<file path="config.mk">
export PLATFORM = ihp-sg13g2
export DESIGN_NAME = host_bus_arbiter
export DESIGN_NICKNAME = d
export VERILOG_FILES = /design/src/rtl/host_bus_pkg.sv /design/src/rtl/rr_arbiter.sv /design/src/rtl/host_bus_arbiter.sv
export SDC_FILE = /design/constraint.sdc
export NUM_CORES = 1
export LEC_CHECK = 0
export BUFFER_PORTS_ARGS = -buffer_cell sg13g2_buf_2
export CAP_MARGIN = 20
export CORE_MARGIN = 20
export CORE_UTILIZATION = 46
export CTS_CLUSTER_DIAMETER = 30
export DETAILED_ROUTE_END_ITERATION = 10
export GPL_TIMING_DRIVEN = 0
export PLACE_DENSITY = 0.83
export SLEW_MARGIN = 20
export SYNTH_ARGS = -nofsm -noshare
export SYNTH_HDL_FRONTEND = slang
export SYNTH_SLANG_ARGS = --single-unit
export TNS_END_PERCENT = 50
</file>
<file path="constraint.sdc">
create_clock -name i_clk -period 1.9 [get_ports i_clk]
set_clock_uncertainty 0.05 [all_clocks]
set_input_delay 0.095 -clock i_clk [delete_from_list [all_inputs] [get_ports i_clk]]
set_output_delay 0.095 -clock i_clk [all_outputs]
set_load 0.01 [all_outputs]
</file>
<file path="src/rtl/host_bus_pkg.sv">
// Shared encodings for the host-bus arbiter: rw codes, transfer sizes, FSM states.
package host_bus_pkg;

   localparam logic [1:0] RW_NOP   = 2'b00;
   localparam logic [1:0] RW_WRITE = 2'b01;
   localparam logic [1:0] RW_READ  = 2'b10;
   localparam logic [1:0] RW_BAD   = 2'b11;

   localparam logic [2:0] SIZE_8  = 3'd0;
   localparam logic [2:0] SIZE_16 = 3'd1;
   localparam logic [2:0] SIZE_32 = 3'd2;
   localparam logic [2:0] SIZE_64 = 3'd3;

   typedef enum logic [1:0] {
      ST_IDLE  = 2'd0,
      ST_ISSUE = 2'd1,
      ST_CLEAR = 2'd2
   } arb_state_e;

   function automatic logic rw_is_access(input logic [1:0] rw);
      return (rw == RW_WRITE) || (rw == RW_READ);
   endfunction

endpackage

</file>
<file path="src/rtl/rr_arbiter.sv">
// Request vector to one-hot grant. Round-robin from ptr by default;
// HOST_BUS_ARB_FIXED_PRIO_EN selects fixed priority (lowest index wins, no pointer).
module rr_arbiter #(
   parameter int NUM_REQ = 4,
   parameter int PTR_W   = 2
) (
   input  logic [NUM_REQ-1:0] req,
`ifndef HOST_BUS_ARB_FIXED_PRIO_EN
   input  logic [PTR_W-1:0]   ptr,
`endif
   output logic [NUM_REQ-1:0] grant
);

`ifdef HOST_BUS_ARB_FIXED_PRIO_EN
   logic hit;

   always_comb begin
      grant = '0;
      hit   = 1'b0;
      for (int unsigned i = 0; i < NUM_REQ; i++) begin
         if (req[i] && !hit) begin
            grant[i] = 1'b1;
            hit      = 1'b1;
         end
      end
   end
`else
   logic [NUM_REQ-1:0] gnt_hi;
   logic [NUM_REQ-1:0] gnt_lo;
   logic               hit_hi;
   logic               hit_lo;

   // Wrap-around search: first requester at/above ptr, else the lowest one.
   always_comb begin
      gnt_hi = '0;
      gnt_lo = '0;
      hit_hi = 1'b0;
      hit_lo = 1'b0;
      for (int unsigned i = 0; i < NUM_REQ; i++) begin
         if (req[i] && !hit_hi && (i >= 32'(ptr))) begin
            gnt_hi[i] = 1'b1;
            hit_hi    = 1'b1;
         end
         if (req[i] && !hit_lo) begin
            gnt_lo[i] = 1'b1;
            hit_lo    = 1'b1;
         end
      end
      grant = hit_hi ? gnt_hi : gnt_lo;
   end
`endif

endmodule

</file>
<file path="src/rtl/host_bus_arbiter.sv">
// Arbitrates NUM_REQ requesters onto one host-bus master (IDLE -> ISSUE -> CLEAR).
// Build option: HOST_BUS_ARB_FIXED_PRIO_EN selects fixed priority instead of round-robin.
module host_bus_arbiter
   import host_bus_pkg::*;
#(
   parameter int NUM_REQ = 4,
   parameter int ADDR_W  = 32,
   parameter int DATA_W  = 64
) (
   input  logic                      i_clk,
   input  logic                      i_rst_n,
   input  logic [NUM_REQ-1:0]        i_req_valid,
   output logic [NUM_REQ-1:0]        o_req_ready,
   input  logic [2*NUM_REQ-1:0]      i_req_rw,
   input  logic [ADDR_W*NUM_REQ-1:0] i_req_addr,
   input  logic [3*NUM_REQ-1:0]      i_req_wsize,
   input  logic [DATA_W*NUM_REQ-1:0] i_req_wdata,
   output logic [NUM_REQ-1:0]        o_resp_valid,
   output logic [DATA_W-1:0]         o_resp_rdata,
   output logic                      o_resp_error,
   output logic                      o_resp_invalid,
   output logic [ADDR_W-1:0]         o_m_addr,
   output logic [2:0]                o_m_wsize,
   output logic [DATA_W-1:0]         o_m_wdata,
   output logic [1:0]                o_m_rw,
   output logic                      o_m_clear_done,
   input  logic [DATA_W-1:0]         i_m_rdata,
   input  logic                      i_m_wait,
   input  logic                      i_m_done,
   input  logic                      i_m_invalid,
   input  logic                      i_m_error,
   output logic                      o_busy
);

   localparam int PTR_W = (NUM_REQ > 1) ? $clog2(NUM_REQ) : 1;

   arb_state_e          state;
   arb_state_e          state_nxt;
   logic [NUM_REQ-1:0]  grant;
   logic [NUM_REQ-1:0]  gnt_q;
   logic                accept;
   logic                complete;

   logic [1:0]          sel_rw;
   logic [ADDR_W-1:0]   sel_addr;
   logic [2:0]          sel_wsize;
   logic [DATA_W-1:0]   sel_wdata;

   logic [1:0]          rw_q;
   logic [ADDR_W-1:0]   addr_q;
   logic [2:0]          wsize_q;
   logic [DATA_W-1:0]   wdata_q;

   logic [NUM_REQ-1:0]  resp_valid_q;
   logic [DATA_W-1:0]   rdata_q;
   logic                error_q;
   logic                invalid_q;

   // Master wait is status only; sequencing relies on i_m_done alone.
   logic                unused_wait;
   assign unused_wait = i_m_wait;

`ifndef HOST_BUS_ARB_FIXED_PRIO_EN
   logic [PTR_W-1:0]    ptr_q;
   logic [PTR_W-1:0]    sel_idx;

   always_comb begin
      sel_idx = '0;
      for (int unsigned i = 0; i < NUM_REQ; i++) begin
         if (grant[i]) begin
            sel_idx = PTR_W'(i);
         end
      end
   end

   always_ff @(posedge i_clk or negedge i_rst_n) begin
      if (!i_rst_n) begin
         ptr_q <= '0;
      end else if (accept) begin
         ptr_q <= (sel_idx == PTR_W'(NUM_REQ - 1)) ? '0 : sel_idx + PTR_W'(1);
      end
   end
`endif

   rr_arbiter #(
      .NUM_REQ (NUM_REQ),
      .PTR_W   (PTR_W)
   ) u_rr_arbiter (
      .req   (i_req_valid),
`ifndef HOST_BUS_ARB_FIXED_PRIO_EN
      .ptr   (ptr_q),
`endif
      .grant (grant)
   );

   always_comb begin
      sel_rw    = RW_NOP;
      sel_addr  = '0;
      sel_wsize = '0;
      sel_wdata = '0;
      for (int unsigned i = 0; i < NUM_REQ; i++) begin
         if (grant[i]) begin
            sel_rw    = i_req_rw[2*i +: 2];
            sel_addr  = i_req_addr[ADDR_W*i +: ADDR_W];
            sel_wsize = i_req_wsize[3*i +: 3];
            sel_wdata = i_req_wdata[DATA_W*i +: DATA_W];
         end
      end
   end

   always_ff @(posedge i_clk or negedge i_rst_n) begin
      if (!i_rst_n) begin
         state <= ST_IDLE;
      end else begin
         state <= state_nxt;
      end
   end

   // Ready is gated by reset so no accept is advertised while reset is held.
   always_comb begin
      state_nxt      = state;
      o_req_ready    = '0;
      accept         = 1'b0;
      complete       = 1'b0;
      o_m_rw         = RW_NOP;
      o_m_clear_done = 1'b0;
      o_busy         = 1'b1;
      case (state)
         ST_IDLE: begin
            o_busy = 1'b0;
            if (i_rst_n && (|i_req_valid)) begin
               o_req_ready = grant;
               accept      = 1'b1;
               if (rw_is_access(sel_rw)) begin
                  state_nxt = ST_ISSUE;
               end
            end
         end
         ST_ISSUE: begin
            o_m_rw = rw_q;
            if (i_m_done) begin
               complete  = 1'b1;
               state_nxt = ST_CLEAR;
            end
         end
         ST_CLEAR: begin
            o_m_clear_done = 1'b1;
            if (!i_m_done) begin
               state_nxt = ST_IDLE;
            end
         end
         default: begin
            state_nxt = ST_IDLE;
         end
      endcase
   end

   // Payload is only reloaded when it will actually reach the master.
   always_ff @(posedge i_clk or negedge i_rst_n) begin
      if (!i_rst_n) begin
         gnt_q        <= '0;
         rw_q         <= RW_NOP;
         addr_q       <= '0;
         wsize_q      <= '0;
         wdata_q      <= '0;
         resp_valid_q <= '0;
         rdata_q      <= '0;
         error_q      <= 1'b0;
         invalid_q    <= 1'b0;
      end else begin
         resp_valid_q <= '0;
         if (accept) begin
            gnt_q <= grant;
            rw_q  <= sel_rw;
            if (rw_is_access(sel_rw)) begin
               addr_q  <= sel_addr;
               wsize_q <= sel_wsize;
               wdata_q <= sel_wdata;
            end else begin
               resp_valid_q <= grant;
               rdata_q      <= '0;
               error_q      <= 1'b0;
               invalid_q    <= 1'b1;
            end
         end
         if (complete) begin
            resp_valid_q <= gnt_q;
            rdata_q      <= i_m_rdata;
            error_q      <= i_m_error;
            invalid_q    <= i_m_invalid;
         end
      end
   end

   assign o_m_addr       = addr_q;
   assign o_m_wsize      = wsize_q;
   assign o_m_wdata      = wdata_q;
   assign o_resp_valid   = resp_valid_q;
   assign o_resp_rdata   = rdata_q;
   assign o_resp_error   = error_q;
   assign o_resp_invalid = invalid_q;

endmodule

</file>
==> results of run 1 <==
final cells by class:
class                      instances  area (µm²)
buffer                            75        1210
clock buffer                      49        1500
clock inverter                    13        70.8
fill                             830        4090
inverter                          10        70.8
multi-input combinational        713        7880
sequential                       179        8770
timing repair buffer            1180       14300
Yosys cell counts:
master	number
a21o_1	8
a21oi_1	7
a21oi_2	1
a221oi_1	1
a22oi_1	103
and2_1	74
and3_1	1
and4_1	1
buf_1	44
buf_16	10
buf_2	11
buf_4	3
buf_8	13
dfrbpq_1	179
inv_1	9
inv_8	1
mux2_1	164
nand2_1	208
nand2b_1	2
nand2b_2	1
nand3_1	104
nand3b_1	2
nor2_1	5
nor2_2	2
nor2b_1	10
nor3_1	1
o21ai_1	14
or2_1	3
or3_1	1
registers in the layout, indices dropped and copies added, names as in the netlist:
signal,count
gnt_q,4
o_m_addr,32
o_m_wdata,64
o_m_wsize,3
o_resp_error,1
o_resp_invalid,1
o_resp_rdata,64
o_resp_valid,4
ptr_q,2
rw_q,2
state,2
power by group:
part / internal (mW) / switching, mW
Sequential: 7.37 / 0.837
Clock: 2.53 / 1.47
Combinational: 4.84 / 4.57
Total: 14.7 / 6.88
layer usage:
| layer | share of wire [%] | track usage [%] |
|---|---|---|
| Metal2 | 43 | 57.3 |
| Metal3 | 35 | 29.7 |
| Metal4 | 21 | 10.0 |
| Metal5 | 1.2 | 0.193 |
worst max-delay path, stage by stage (launching register included):
cell and delay, ps:
dfrbpq_2 220, nand2b_2 110, a21oi_2 70, o21ai_1 160, buf_2 150, nand3_1 180
a22oi_1 180, buf_4 140, buf_4 90, o21ai_1 60, buf_4 100, buf_16 80
buf_16 80, buf_16 80, buf_16 70, and2_1 100
worst paths after layout:
kind / end / depth (start not counted)
setup / recovery: o_resp_rdata[3] / 15
hold / removal: o_m_addr[14] / 4
setup reg to reg: o_resp_rdata[3] / 15
hold reg to reg: o_m_wdata[3] / 1
max in group asynchronous: o_resp_rdata[57] / 6
min in group asynchronous: o_m_wdata[33] / 3
cells by family after synthesis:
logic type | synth area share, %
AND/OR/NAND/NOR | 19.1
flip-flops | 49.0
multiplexers | 16.6
AO/OA/AOI/OAI | 8.05
buffers and inverters | 7.21
timing repair:
action / CTS / global route
endpoints found under the setup margin: 147 / 166
pin swaps: 7 / 27
resized for setup: 65 / 111
hold buffers: 364 / 14
setup buffers: 25 / 36
endpoints found under the hold margin: 169 / 13
==> flow_metrics.env, run 1 <==
export IMPL_avgSynthCellArea_um2=18.2
export IMPL_yosysSeqAreaShare_pct=49.0
export IMPL_cts_root_buf="buf_8"
export IMPL_critPathRequiredTime_ps=2100
export IMPL_clk_pin_slew_worst_paths_ps=30
export IMPL_wire_per_inst_um=50.9
export IMPL_syn_num_nets=1461
export IMPL_cp_arrival_ps=2250
export IMPL_ys_types=29
export IMPL_final_layout_size_suffix_gt1_share_pct=36.8
export IMPL_io_pins=655
export IMPL_synth_warnings=1
export IMPL_hold_start="i_req_addr[46]"
export IMPL_grtUsageTotal_pct=23.3
export IMPL_coreArea_um2=37900
export IMPL_cts_tree="built"
export IMPL_drv_fanout=1
export IMPL_critPathLaunchType="register"
export IMPL_start_util_pct=47.1
export IMPL_routed_wl_metal4_mm=23.3
export IMPL_place_hpwl_mm=61.3
export IMPL_tap_cells=0
export IMPL_ant_nets=0
export IMPL_synth_area_leader_cell="dfrbpq_1"
export IMPL_ys_ff_latch=179
export IMPL_n_antenna_cell=0
export IMPL_dp_slack_ps=-1150
export IMPL_drtIter0Drc=2776
export IMPL_grt_start_max_net_pins=17
export IMPL_worstPathMaxFanout=8
export IMPL_first_pass_iters=8
export IMPL_grt_setup_unrepaired="yes"
export IMPL_period_minus_slack_ps=2050
export IMPL_via_count=16384
export IMPL_violations="max-fanout violations, negative setup slack"
export IMPL_layout_cells_non_filler=2219
export IMPL_drc=0
export IMPL_startpoint="ptr_q[0]"
export IMPL_final_util_pct=89.2
export IMPL_wl_metal2_mm=48.4
export IMPL_max_freq_ghz=0.487
export IMPL_die_w_um=237
export IMPL_h_tree_depth=5
export IMPL_status="finished with violations"
export IMPL_grt_remaining_overflow=0
export IMPL_synth_top_area_share_pct=49.0
export IMPL_power_density_nw_per_um2=639
export IMPL_cts_sinks=179
export IMPL_maxSlewViolCount=0
export IMPL_maxCapViolCount=0
export IMPL_syn_cell_area_um2=17900
export IMPL_row_count=51
export IMPL_die_h_um=237
export IMPL_final_period_utilization_pct=108
export IMPL_insertion_delay_ps=380
export IMPL_grt_pass1_wl_mm=138
export IMPL_syn_to_final_growth_pct=89.2
export IMPL_netlist_instances=983
export IMPL_critPathCaptureType="register"
export IMPL_route_metal3_wl_mm=39.9
export IMPL_setup_viol=148
export IMPL_max_slew_margin_rel_pct=86.3
export IMPL_cts_buffers=49
export IMPL_worst_slack_ps=-153
export IMPL_grt_pass1_vias=14334
export IMPL_clk_path_buf_depth=3
export IMPL_tightest_slew_ps=343
export IMPL_hold_viol=0
export IMPL_r2r_slack_ps=-150
export IMPL_final_nets=2686
export IMPL_final_cell_mix="buf_2, dlygate4sd3_1, nand2_1, dfrbpq_1, mux2_1"
export IMPL_placed_area_um2=24500
export IMPL_die_area_um2=56300
export IMPL_holdCritPathClass="input port to register"
export IMPL_final_common_cell="buf_2"
export IMPL_gp_congestion=0.600
export IMPL_leakagePower_nw=757
export IMPL_ir_drop_mv=19.9
export IMPL_final_cell_area_um2=33800
export IMPL_dp_cells=1731
export IMPL_crit_type="register to register"
export IMPL_antenna_found_initial=0
export IMPL_port_buffers=649
export IMPL_power_mw=21.6
export IMPL_r2r_start="ptr_q[0]"
export IMPL_setup_tns_final_ps=-12410
export IMPL_viasPerCell=7.38
export IMPL_whs_ps=0.778
export IMPL_yosys_top_cells_area="dfrbpq_1, mux2_1, nand2_1, a22oi_1, nand3_1"
export IMPL_routed_wl_mm=113
Power figures use the tool's default switching activity.
==> run 2: changes to the inputs <==
--- a/config.mk
+++ b/config.mk
@@ -7,5 +7,5 @@
 export LEC_CHECK = 0
 export BUFFER_PORTS_ARGS = -buffer_cell sg13g2_buf_2
-export CAP_MARGIN = 20
+export CAP_MARGIN = 30
 export CORE_MARGIN = 20
 export CORE_UTILIZATION = 46
==> constraint.sdc (replaced) <==
create_clock -name i_clk -period 1.9 [get_ports i_clk]
set_clock_uncertainty 0.05 [all_clocks]
set_input_delay 0.38 -clock i_clk [delete_from_list [all_inputs] [get_ports i_clk]]
set_output_delay 0.38 -clock i_clk [all_outputs]
set_load 0.01 [all_outputs]
==> run 2 against run 1 <==
The run still ends with max-fanout violations, negative setup slack unresolved. Final area is 18% lower. Core utilization is 16 points lower. Wire length is 34% lower. Global-route usage is 6.9 points lower. Register-to-register slack better by 110 ps. Count of clock-buffer cells in the layout stayed put. Combinational power is 16% lower. Setup slack better by 110 ps. Sequential share of layout area is 5.5 points higher. Fmax is 5.5% higher. Worst hold slack better by 150 ps. First-iteration DRC count is 62% lower. Critical path type is now register to output port. Largest cell class unchanged. Largest power group is now sequential cells. Highest routed layer unchanged.
==> flow_metrics.env, run 2 (synthesized netlist as in run 1, its figures left out) <==
export IMPL_status="finished with violations"
export IMPL_violations="max-fanout violations, negative setup slack"
export IMPL_hold_viol=0
export IMPL_drc=0
export IMPL_crit_path_top_delay_cell="dfrbpq_2"
export IMPL_maxCapViolCount=0
export IMPL_routed_wl_metal4_mm=5.97
export IMPL_cts_tree="built"
export IMPL_die_area_um2=56300
export IMPL_final_common_cell="buf_2"
export IMPL_worst_slack_ps=-45.6
export IMPL_row_count=51
export IMPL_ant_nets=0
export IMPL_critPathLaunchType="register"
export IMPL_cts_sinks=179
export IMPL_routed_wl_mm=74.6
export IMPL_n_antenna_cell=0
export IMPL_crit_chain="buf_1, nand2b_1, nand2_2, and3_2, buf_8, buf_16, buf_16, buf_16, nor2b_2, buf_8"
export IMPL_swShare_pct=27.7
export IMPL_wl_metal2_mm=37.2
export IMPL_port_buffers=649
export IMPL_cp_arrival_ps=1520
export IMPL_coreArea_um2=37900
export IMPL_antenna_found_initial=0
export IMPL_power_density_nw_per_um2=705
export IMPL_via_count=11789
export IMPL_drv_fanout=1
export IMPL_wire_per_inst_um=40.0
export IMPL_gp_congestion=0.600
export IMPL_viasPerCell=6.33
export IMPL_final_cell_mix="buf_2, nand2_1, dfrbpq_1, buf_1, mux2_1"
export IMPL_grt_pass1_wl_mm=99.1
export IMPL_holdCritPathClass="input port to register"
export IMPL_placed_area_um2=24500
export IMPL_crit_type="register to output port"
export IMPL_grtUsageTotal_pct=16.4
export IMPL_ir_drop_mv=23.0
export IMPL_grt_pass1_vias=11320
export IMPL_critPathRequiredTime_ps=1470
export IMPL_final_cell_area_um2=27900
export IMPL_cpMostUsedCell="buf_16"
export IMPL_final_layout_size_suffix_gt1_share_pct=42.9
export IMPL_tightest_slew_ps=331
export IMPL_period_minus_slack_ps=1950
export IMPL_clk_pin_slew_worst_paths_ps=30
export IMPL_p_int_mw=14.2
export IMPL_io_pins=655
export IMPL_grt_remaining_overflow=0
export IMPL_final_period_utilization_pct=102
export IMPL_worstPathMaxFanout=7
export IMPL_nFillCells=1597
export IMPL_syn_to_final_growth_pct=55.9
export IMPL_cts_buffers=49
export IMPL_tap_cells=0
export IMPL_power_switching_mw=5.45
export IMPL_final_nets=2329
export IMPL_ctsHoldBuffers=0
export IMPL_die_h_um=237
export IMPL_pwr_share_seq_pct=40.5
export IMPL_max_freq_ghz=0.514
export IMPL_route_metal3_wl_mm=31.2
export IMPL_setup_viol=18
export IMPL_max_slew_margin_rel_pct=86.8
export IMPL_h_tree_depth=5
export IMPL_grt_setup_unrepaired="yes"
export IMPL_clock_power_share_pct=19.2
export IMPL_grt_start_max_net_pins=17
export IMPL_setup_tns_final_ps=-376
export IMPL_cpPeakStageDelay_ps=220
export IMPL_cts_root_buf="buf_8"
export IMPL_combPwrFrac_pct=40.2
export IMPL_clk_path_buf_depth=3
export IMPL_die_w_um=237
export IMPL_leakagePower_nw=919
export IMPL_drtIter0Drc=1060
export IMPL_first_pass_iters=5
export IMPL_maxSlewViolCount=0
export IMPL_place_hpwl_mm=61.3
export IMPL_start_util_pct=47.1
export IMPL_critPathCaptureType="output port"
export IMPL_insertion_delay_ps=370
[run 2: critical path: cells and delay by family, from the launching register on]
kind	cells	cell delay, ps
and+or+nand+nor	4	460
DFF	1	220
buffers and inverters	6	460
[run 2: power groups by stage]
| stage | registers (mW) | clock network [mW] | logic [mW] |
|---|---|---|---|
| after global routing | 8.06 | 3.96 | 8.39 |
| after floorplan | 8.13 | 0 | 3.45 |
| final | 7.96 | 3.78 | 7.91 |
| after CTS | 7.94 | 3.78 | 7.20 |
| after detailed placement | 7.94 | 0 | 6.72 |
| after global placement | 7.91 | 0 | 6.37 |
[run 2: per-layer routing]
layer | vias up | share of wire, % | track usage, %
Metal1 | 5338 | - | -
Metal5 | - | 0.26 | 0.0623
Metal3 | 692 | 42 | 24.6
Metal2 | 5740 | 50 | 40.8
Metal4 | 19 | 8.0 | 2.00
[run 2: timing repair]
item | in CTS | in global routing
setup buffers | 47 | 35
endpoints found under the setup margin | 154 | 154
resized for setup | 92 | 73
pin swaps | 10 | 12
endpoints found under the hold margin | 0 | 0
[run 2: area by class of cell]
type                       count  area, µm²  share of cell area [%]
sequential                   179       8770                    31.5
timing repair buffer         823       8260                    29.6
multi-input combinational    713       7850                    28.2
clock buffer                  49       1500                    5.39
buffer                        75       1340                    4.80
inverter                      10       79.8                   0.286
clock inverter                13       70.8                   0.254
[run 2: per-stage QoR]
| step | setup slack [ps] | instances | total power, mW | util, % | hold WS, ps |
|---|---|---|---|---|---|
| global route | -145 | 1862 | 20.4 | 73.5 | 118 |
| detailed placement | -1440 | 1731 | 14.7 | 64.6 | 243 |
| finish | -45.6 | 1862 | 19.7 | 73.5 | 150 |
| CTS | -35.6 | 1836 | 18.9 | 71.1 | 129 |
| floorplan | 217 | 983 | 11.6 | - | 227 |
| global placement | -1540 | 1632 | 14.3 | 62.7 | 237 |
[run 2: worst paths after layout]
check                            start               end  slack (ps)  cells after the start
setup / recovery              ptr_q[1]    o_req_ready[1]         -50                     10
setup reg to reg              ptr_q[1]      o_m_addr[28]         -40                     14
hold reg to reg                rw_q[0]           rw_q[0]         260                      1
max in group asynchronous      i_rst_n  o_resp_rdata[57]         620                      5
min in group asynchronous      i_rst_n     o_m_wdata[37]         370                      2
hold / removal             i_m_invalid    o_resp_invalid         150                      3
==> run 3: changes to the inputs <==
- BUFFER_PORTS_ARGS: -buffer_cell sg13g2_buf_2 -> unset
- CORE_AREA: unset -> 20 20 206 209
- CORE_MARGIN: 20 -> unset
- CORE_UTILIZATION: 46 -> unset
- DIE_AREA: unset -> 0 0 226 229
- DONT_BUFFER_PORTS: unset -> 1
- PLACE_DENSITY: 0.83 -> 0.7
==> run 3 against run 2 <==
The run ends with max-fanout violations unresolved. Sequential share of layout area increased by 11 points. Cell count decreased by 39%. Largest power group unchanged. Via count decreased by 28%. Register-to-register slack improved by 90 ps. Global-route usage decreased by 1.9 points. Wire length decreased by 21%. Count of clock-buffer cells in the layout unchanged. Non-clock buffer count decreased by 724. Combinational power decreased by 38%. Fmax increased by 5.2%. Critical endpoint is now o_m_wdata[41].
==> flow_metrics.env, run 3 (synthesized netlist as in run 1, its figures left out) <==
export IMPL_power_density_nw_per_um2=840
export IMPL_cts_buffers=49
export IMPL_max_slew_margin_rel_pct=87.9
export IMPL_cts_sinks=179
export IMPL_grt_start_max_net_pins=181
export IMPL_final_cell_mix="nand2_1, dfrbpq_1, mux2_1, buf_1, nand3_1"
export IMPL_die_w_um=226
export IMPL_routed_wl_mm=59.2
export IMPL_worstPathMaxFanout=8
export IMPL_clk_pin_slew_worst_paths_ps=30
export IMPL_hold_viol=0
export IMPL_critPathLaunchType="register"
export IMPL_final_nets=1605
export IMPL_crit_path_top_delay_cell="dfrbpq_2"
export IMPL_layout_cells_non_filler=1138
export IMPL_cpPeakStageDelay_ps=190
export IMPL_dp_cells=1049
export IMPL_violations="max-fanout violations"
export IMPL_leakagePower_nw=1030
export IMPL_gp_congestion=0.734
export IMPL_viasPerCell=7.44
export IMPL_port_buffers=0
export IMPL_first_pass_iters=5
export IMPL_coreArea_um2=34400
export IMPL_drc=0
export IMPL_tap_cells=0
export IMPL_drv_fanout=1
export IMPL_final_util_pct=60.0
export IMPL_via_count=8464
export IMPL_hold_start="i_m_done"
export IMPL_crit_type="register to register"
export IMPL_syn_to_final_growth_pct=15.5
export IMPL_crit_chain="buf_16, nor2b_2, a221oi_1, buf_2, nand3b_1, and2_1, a22oi_1, buf_4, nor2_2, buf_8, buf_16, buf_1, buf_8, buf_4, mux2_1"
export IMPL_cts_tree="built"
export IMPL_max_freq_ghz=0.540
export IMPL_startpoint="ptr_q[1]"
export IMPL_grt_pass1_vias=8504
export IMPL_ant_nets=0
export IMPL_maxSlewViolCount=0
export IMPL_cp_num_buf_inv=8
export IMPL_antenna_found_initial=0
export IMPL_cts_root_buf="buf_8"
export IMPL_maxCapViolCount=0
export IMPL_ir_drop_mv=10.1
export IMPL_h_tree_depth=5
export IMPL_io_pins=655
export IMPL_ctsHoldBuffers=0
export IMPL_final_period_utilization_pct=97.4
export IMPL_holdCritPathClass="input port to register"
export IMPL_drtIter0Drc=695
export IMPL_insertion_delay_ps=370
export IMPL_critPathRequiredTime_ps=2110
export IMPL_critPathCaptureType="register"
export IMPL_cp_depth=15
export IMPL_r2r_slack_ps=50
export IMPL_final_layout_size_suffix_gt1_share_pct=11.3
export IMPL_status="finished with violations"
export IMPL_cp_arrival_ps=2060
export IMPL_n_antenna_cell=0
export IMPL_wire_per_inst_um=52.0
export IMPL_start_util_pct=52.0
export IMPL_row_count=49
export IMPL_die_h_um=229
export IMPL_r2r_cells=15
export IMPL_final_common_cell="nand2_1"
export IMPL_grt_setup_unrepaired="yes"
export IMPL_timing_rr_end="o_m_wdata[41]"
export IMPL_tightest_slew_ps=304
export IMPL_die_area_um2=51800
export IMPL_period_minus_slack_ps=1850
export IMPL_grtUsageTotal_pct=14.5
export IMPL_place_hpwl_mm=49.3
export IMPL_grt_pass1_wl_mm=79.7
export IMPL_setup_viol=0
export IMPL_grt_remaining_overflow=0
export IMPL_r2r_start="ptr_q[1]"
export IMPL_endpoint="o_m_wdata[41]"
export IMPL_clk_path_buf_depth=3
export IMPL_cp_top_family="buffers and inverters"
run 3: changes by cell type in the layout (fill, tap and decap cells not counted):
cell	previous run	this run
buf_8	55	52
nor2b_2	4	6
nor2b_1	6	4
buf_1	165	110
inv_8	2	1
nand2_2	1	0
buf_16	55	35
nand2_1	207	208
buf_4	4	7
inv_1	21	22
nor2_1	3	4
buf_2	668	19
nor2_2	4	3
run 3: metal layers:
metal	GRT usage (%)	wire [µm]
Metal4	1.22	3440
Metal3	23.1	26900
Metal5	0.534	748
Metal2	34.4	28100
run 3: worst min-delay path by stage:
stage | end | slack, ps | cells past startpoint
floorplan | o_resp_valid[3] | 230 | 2
global placement | o_resp_valid[1] | 240 | 2
detailed placement | gnt_q[1] | 250 | 1
CTS | state[1] | 30 | 2
global route | state[1] | 20 | 2
finish | state[1] | 40 | 2
run 3: power breakdown:
part / total, mW / internal (mW) / switching [mW]
combinational: 4.91 / 2.79 / 2.12
clock: 3.75 / 2.52 / 1.23
sequential: 8.69 / 7.39 / 1.31
run 3: layout make-up:
type	instances	area (µm²)
flip-flops and latches	179	8770
plain buffers	75	1240
inverters	10	67.1
multi-input cells	713	7850
fillers	1708	13800
clock buffers	49	1500
clock inverters	13	70.8
repair buffers	99	1140
run 3: worst reg2reg max path, delay by kind of cell (launching register included):
kind	cells	stage delay (ps)
DFF	1	190
AOI/OAI and AO/OA	2	210
muxes	1	180
buffers and inverters	8	750
and+or+nand+nor	4	350
run 3: repair_timing:
| action | 4_1_cts | 5_1_grt |
|---|---|---|
| setup endpoints to repair | 131 | 93 |
| pin swaps | 6 | 8 |
| setup buffers | 11 | 16 |
| resized for setup | 66 | 20 |
run 3: through the flow:
| stage | setup TNS, ps | cell area (µm²) | power (mW) | hold WS [ps] | worst slack, ps |
|---|---|---|---|---|---|
| after detailed placement | -91580 | 18400 | 13.2 | 252 | -1200 |
| after global routing | -31.2 | 20600 | 18.1 | 20.3 | -31.2 |
| after floorplan | 0 | 17900 | 11.6 | 227 | 217 |
| final | 0 | 20600 | 17.4 | 44.2 | 49.8 |
| after CTS | 0 | 20400 | 17.2 | 28.7 | 2.75 |
| after global placement | -594 | 17900 | 12.9 | 235 | -200 |
